[src/rtl/mips_pkg.sv]
// Shared constants and loader state encoding for the instruction-memory path.
// Holds: IMEM_DEPTH, INSTR_W, NOP_INSTR and the loader FSM state enum.
package mips_pkg;

  localparam int IMEM_DEPTH = 64;
  localparam int INSTR_W = 32;
  localparam logic [31:0] NOP_INSTR = 32'h0000_0000;

  typedef enum logic [2:0] {
    IDLE,
    LOAD,
    CHECK,
    FILL,
    DONE
  } ldr_state_t;

endpackage

[src/rtl/imem_checksum.sv]
// XOR accumulator over accepted program words with clear and compare.
// Ports: clk, rst_n, clr, acc, din (word to fold), cmp (word to test), mismatch.
module imem_checksum
  import mips_pkg::*;
#(
  parameter int DATA_W = INSTR_W
) (
  input  logic              clk,
  input  logic              rst_n,
  input  logic              clr,
  input  logic              acc,
  input  logic [DATA_W-1:0] din,
  input  logic [DATA_W-1:0] cmp,
  output logic              mismatch
);

  logic [DATA_W-1:0] sum;

  always_ff @(posedge clk or negedge rst_n) begin
    if (!rst_n) begin
      sum <= '0;
    end else if (clr) begin
      sum <= '0;
    end else if (acc) begin
      sum <= sum ^ din;
    end
  end

  assign mismatch = (sum != cmp);

endmodule

[src/rtl/imem_loader.sv]
// Boot-time loader: streams words into instruction RAM, NOP-fills, then runs CPU.
// Ports: CLK, RESET_N, start, in_valid/in_data/in_last/in_ready stream,
//   wr_en/wr_addr/wr_data RAM write, count, done, error, cpu_run.
// Build option: IMEM_CHECKSUM_EN adds a trailing XOR checksum word.
module imem_loader
  import mips_pkg::*;
#(
  parameter int DEPTH = IMEM_DEPTH,
  parameter int ADDR_W = 6,
  parameter int DATA_W = INSTR_W
) (
  input  logic              CLK,
  input  logic              RESET_N,
  input  logic              start,
  input  logic              in_valid,
  input  logic [DATA_W-1:0] in_data,
  input  logic              in_last,
  output logic              in_ready,
  output logic              wr_en,
  output logic [ADDR_W-1:0] wr_addr,
  output logic [DATA_W-1:0] wr_data,
  output logic [ADDR_W:0]   count,
  output logic              done,
  output logic              error,
  output logic              cpu_run
);

  localparam logic [ADDR_W:0] DEPTH_N = (ADDR_W+1)'(DEPTH);
  localparam logic [ADDR_W-1:0] LAST_A = ADDR_W'(DEPTH - 1);
  localparam logic [DATA_W-1:0] NOP = DATA_W'(NOP_INSTR);

  ldr_state_t state, state_d;

  logic [ADDR_W-1:0] faddr, faddr_d;
  logic [ADDR_W:0]   count_d, cnt_inc;
  logic [ADDR_W-1:0] wr_addr_d;
  logic [DATA_W-1:0] wr_data_d;
  logic              wr_en_d, done_d, error_d, run_d;
  logic              hs;

`ifdef IMEM_CHECKSUM_EN
  logic cks_clr, cks_acc, cks_mis;

  imem_checksum #(
    .DATA_W(DATA_W)
  ) u_cks (
    .clk     (CLK),
    .rst_n   (RESET_N),
    .clr     (cks_clr),
    .acc     (cks_acc),
    .din     (in_data),
    .cmp     (in_data),
    .mismatch(cks_mis)
  );

  assign in_ready = ((state == LOAD) && (count < DEPTH_N))
                  || (state == CHECK);
`else
  assign in_ready = (state == LOAD) && (count < DEPTH_N);
`endif

  assign hs = in_valid && in_ready;
  assign cnt_inc = count + 1'b1;

  always_comb begin
    state_d   = state;
    count_d   = count;
    faddr_d   = faddr;
    wr_en_d   = 1'b0;
    wr_addr_d = wr_addr;
    wr_data_d = wr_data;
    done_d    = done;
    error_d   = error;
    run_d     = cpu_run;
`ifdef IMEM_CHECKSUM_EN
    cks_clr   = 1'b0;
    cks_acc   = 1'b0;
`endif
    unique case (state)
      IDLE: begin
        if (start) begin
          state_d = LOAD;
          count_d = '0;
          error_d = 1'b0;
`ifdef IMEM_CHECKSUM_EN
          cks_clr = 1'b1;
`endif
        end
      end
      LOAD: begin
        if (hs) begin
          wr_en_d   = 1'b1;
          wr_addr_d = count[ADDR_W-1:0];
          wr_data_d = in_data;
          count_d   = cnt_inc;
          faddr_d   = count[ADDR_W-1:0] + 1'b1;
`ifdef IMEM_CHECKSUM_EN
          cks_acc   = 1'b1;
`endif
          if (in_last) begin
`ifdef IMEM_CHECKSUM_EN
            state_d = CHECK;
`else
            state_d = (cnt_inc < DEPTH_N) ? FILL : DONE;
`endif
          end else if (cnt_inc == DEPTH_N) begin
            error_d = 1'b1;
            state_d = DONE;
          end
        end
      end
`ifdef IMEM_CHECKSUM_EN
      CHECK: begin
        // Checksum word is consumed, never written; its in_last is moot.
        if (hs) begin
          if (cks_mis) error_d = 1'b1;
          state_d = (count < DEPTH_N) ? FILL : DONE;
        end
      end
`endif
      FILL: begin
        wr_en_d   = 1'b1;
        wr_addr_d = faddr;
        wr_data_d = NOP;
        faddr_d   = faddr + 1'b1;
        if (faddr == LAST_A) state_d = DONE;
      end
      DONE: begin
        done_d = 1'b1;
        run_d  = !error;
        if (start) begin
          state_d = LOAD;
          count_d = '0;
          done_d  = 1'b0;
          run_d   = 1'b0;
          error_d = 1'b0;
`ifdef IMEM_CHECKSUM_EN
          cks_clr = 1'b1;
`endif
        end
      end
      default: state_d = IDLE;
    endcase
  end

  always_ff @(posedge CLK or negedge RESET_N) begin
    if (!RESET_N) begin
      state   <= IDLE;
      count   <= '0;
      faddr   <= '0;
      wr_en   <= 1'b0;
      wr_addr <= '0;
      wr_data <= '0;
      done    <= 1'b0;
      error   <= 1'b0;
      cpu_run <= 1'b0;
    end else begin
      state   <= state_d;
      count   <= count_d;
      faddr   <= faddr_d;
      wr_en   <= wr_en_d;
      wr_addr <= wr_addr_d;
      wr_data <= wr_data_d;
      done    <= done_d;
      error   <= error_d;
      cpu_run <= run_d;
    end
  end

endmodule

[config.mk]
export PLATFORM = asap7
export DESIGN_NAME = imem_loader
export DESIGN_NICKNAME = d
export VERILOG_FILES = /design/src/rtl/mips_pkg.sv /design/src/rtl/imem_checksum.sv /design/src/rtl/imem_loader.sv
export SDC_FILE = /design/constraint.sdc
export NUM_CORES = 1
export LEC_CHECK = 0
export BUFFER_PORTS_ARGS = -buffer_cell BUFx2_ASAP7_75t_R
export CAP_MARGIN = 5
export CORE_MARGIN = 1.5
export CORE_UTILIZATION = 48
export CORNER = TC
export DETAILED_ROUTE_END_ITERATION = 10
export PLACE_DENSITY = 0.72
export RECOVER_POWER = 50
export SLEW_MARGIN = 40
export SYNTH_ARGS = -nofsm -noshare
export SYNTH_HDL_FRONTEND = slang
export SYNTH_SLANG_ARGS = --single-unit
[constraint.sdc]
# times in ps, capacitances in fF
create_clock -name CLK -period 400 [get_ports CLK]
set_clock_uncertainty 20 [all_clocks]
set_input_delay 100 -clock CLK [delete_from_list [all_inputs] [get_ports CLK]]
set_output_delay 100 -clock CLK [all_outputs]
set_load 1 [all_outputs]
==> flow_metrics.tcl <==
set metrics [dict create \
    placed_cell_area_um2 50.6 \
    hp-class "in2async" \
    layout.nets 455 \
    grt_use_total_pct 7.11 \
    htree_num_levels 3 \
    wl_m2_um 351 \
    yosysSeqAreaShare_pct 53.2 \
    synthFlopType "DFFASRHQNx1" \
    post_cts_resized 0 \
    cts_tree "done" \
    rsz0062_at_grt "no" \
    cp.arrival_ps 271 \
    drcViolationCount 0 \
    placementRows 33 \
    finalCritPeriodShare_pct 97.7 \
    dr_wl_m3_um 403 \
    detail-route-antenna-nets 0 \
    hpwlAfterDp_um 659 \
    die_h_um 12.3 \
    critPathKind "reg2out" \
    swShare_pct 37.7 \
    die_x_um 12.3 \
    final-hold-violation-count 0 \
    reg2reg_depth 6 \
    hold_ws_ps 20.4 \
    root_buffer "BUFx2" \
    synthArstFlopShare_pct 100 \
    p_sw_mw 0.307 \
    io_pins 87 \
    area_growth_pct 26.5 \
    wl_um 886 \
    status "finished clean" \
    wl_per_cell_um 1.81 \
    vias 3190 \
    leakagePower_nw 32.6 \
    synth_cells 276 \
    critPathRequiredTime_ps 280 \
    maxCapViolations 0 \
    worst_slack_ps 9.28 \
    synth_commonest_cells "58 x DFFASRHQNx1, 54 x INVx1, 33 x AO32x1" \
    maxSlewViolCount 0 \
    grtUsagem3_pct 12.7 \
    clock_latency_ps 61 \
    use_m2_pct 17.2 \
    place.gp.congestion 0.517 \
    grt_pass1_wl_um 1400 \
    numCtsBuffers 9 \
    p_int_mw 0.508 \
    netlist-cell-type-count 31 \
    yosys.area.top_type "DFFASRHQNx1" \
    gr-total-overflow 0 \
    yosysMostFrequentCell "DFFASRHQNx1" \
    antenna_cells 0 \
    drtIter0Drc 173 \
    start_util_pct 50.3 \
    post_drt_via_cell_ratio 6.52 \
    final_area_um2 52.3 \
    p_per_area_nw_per_um2 15600 \
    first_pass_iters 4 \
    die_area_um2 151 \
    worstMarginPinSlew_ps 118 \
    grt_max_degree 59 \
    max_slew_margin_pct 63.1 \
    cts_buffer_depth 2 \
    post-place-ws_ps 67.8 \
    drive_above_1_share_pct 33.6 \
    core_area_um2 82.3 \
    vdd_drop_max_mv 3.92 \
    setup_viol 0 \
    syn_area_um2 41.4 \
    grt_pass1_vias 2864 \
    hold_buffers 0 \
    power_frac_clock_pct 14.8 \
    busiest_layer "M2" \
    synthTopCellsByArea "DFFASRHQNx1 53%, AO32x1 9.3%, INVx1 5.7%" \
    fin_tns_setup_ps 0 \
    cts.sink_count 58 \
    fmax_mhz 2560 \
    cp-end-kind "output port" \
    power_frac_comb_pct 47.8 \
    crit_fanout 10 \
    clkTransAtPathRegs_ps 34 \
    p_seq_share_pct 37.4 \
    syn_area_per_cell_um2 0.150 \
    use_m4_pct 2.43 \
    startpoint_type "flip-flop" \
    io_buffers 86 \
    synth-seq-cells 58 \
    fillCellCount 480 \
    post-cts-setup-buffers 0 \
    post-route-min-period_ps 391 \
    yosysWarnings 1 \
    synth_top_area_share_pct 53.2 \
    m4_length_um 95 \
]
kinds of logic after synthesis:
family / share of synthesized area [%]
simple gates: 13.9
xor+xnor: 2.33
flops: 53.2
other cells: 0.106
buf+inv: 10.5
compound gates: 20.0
layer usage:
layer	share of wire, %	vias up
M1	-	1171
M2	40	1755
M3	45	222
M4	11	42
M5	4.1	0
M6	0	0
M7	0	-
power groups by stage:
stage / Combinational (mW) / Sequential [mW] / Clock [mW]
6_report: 0.390 / 0.305 / 0.121
5_1_grt: 0.413 / 0.309 / 0.127
4_1_cts: 0.393 / 0.304 / 0.122
3_5_place_dp: 0.393 / 0.309 / 0
3_3_place_gp: 0.388 / 0.308 / 0
2_1_floorplan: 0.316 / 0.295 / 0
layout by cell type (no fill, tap or decap), drive strengths merged:
cell	netlist	final
OR2	6	6
AO21	12	12
OA21	9	9
OR5	3	3
AND3	15	15
OR3	5	5
OAI21	4	4
AOI21	6	6
AO221	1	1
OR4	3	3
NAND2	10	10
AOI211	3	3
AO32	33	33
NOR2	13	13
OAI22	1	1
XOR2	2	2
BUF	20	107
OA211	4	4
AND4	3	3
AND2	5	5
TIEHI	1	58
DFFASRHQN	58	58
INV	55	58
XNOR2	4	4
sequential cells by signal (all words and copies together), names as in the netlist:
| register | count |
|---|---|
| cpu_run | 1 |
| count | 7 |
| faddr | 6 |
| wr_data | 32 |
| error | 1 |
| state | 3 |
| wr_addr | 6 |
| wr_en | 1 |
| done | 1 |
worst paths after layout:
path / start / end / slack (ps)
max in group asynchronous: RESET_N / wr_data[16]$_DFFE_PN0P_ / 161
max: state[0]$_DFFE_PN0P_ / in_ready / 9
min reg2reg: cpu_run$_DFFE_PN0P_ / cpu_run$_DFFE_PN0P_ / 38
min in group CLK: in_data[8] / wr_data[8]$_DFFE_PN0P_ / 33
min: RESET_N / wr_data[5]$_DFFE_PN0P_ / 20
max reg2reg: state[1]$_DFFE_PN0P_ / faddr[3]$_DFFE_PN0P_ / 71
final cells by class:
class	instances	area (µm²)	area share (%)
clock inverters	3	0.233	0.446
inverters	55	2.41	4.60
repair buffers	94	6.93	13.2
well taps	66	1.92	3.68
clock buffers	13	1.31	2.51
multi-input cells	142	15.0	28.7
flip-flops and latches	58	22.0	42.0
tie cells	58	2.54	4.85
stage by stage:
stage          instances  util, %  power [mW]
2_1_floorplan        333        -       0.612
5_1_grt              489     63.6       0.849
6_report             489     63.6       0.815
3_3_place_gp         470     61.5       0.696
3_5_place_dp         470     61.5       0.702
4_1_cts              486     63.4       0.819
worst max-delay path: stages, from the launching register on:
cell and delay (ps):
DFFASRHQNx1 95, INVx1 36, AND3x2 37, AND2x2 22, BUFx2 19
(Power assumes the default switching activity.)
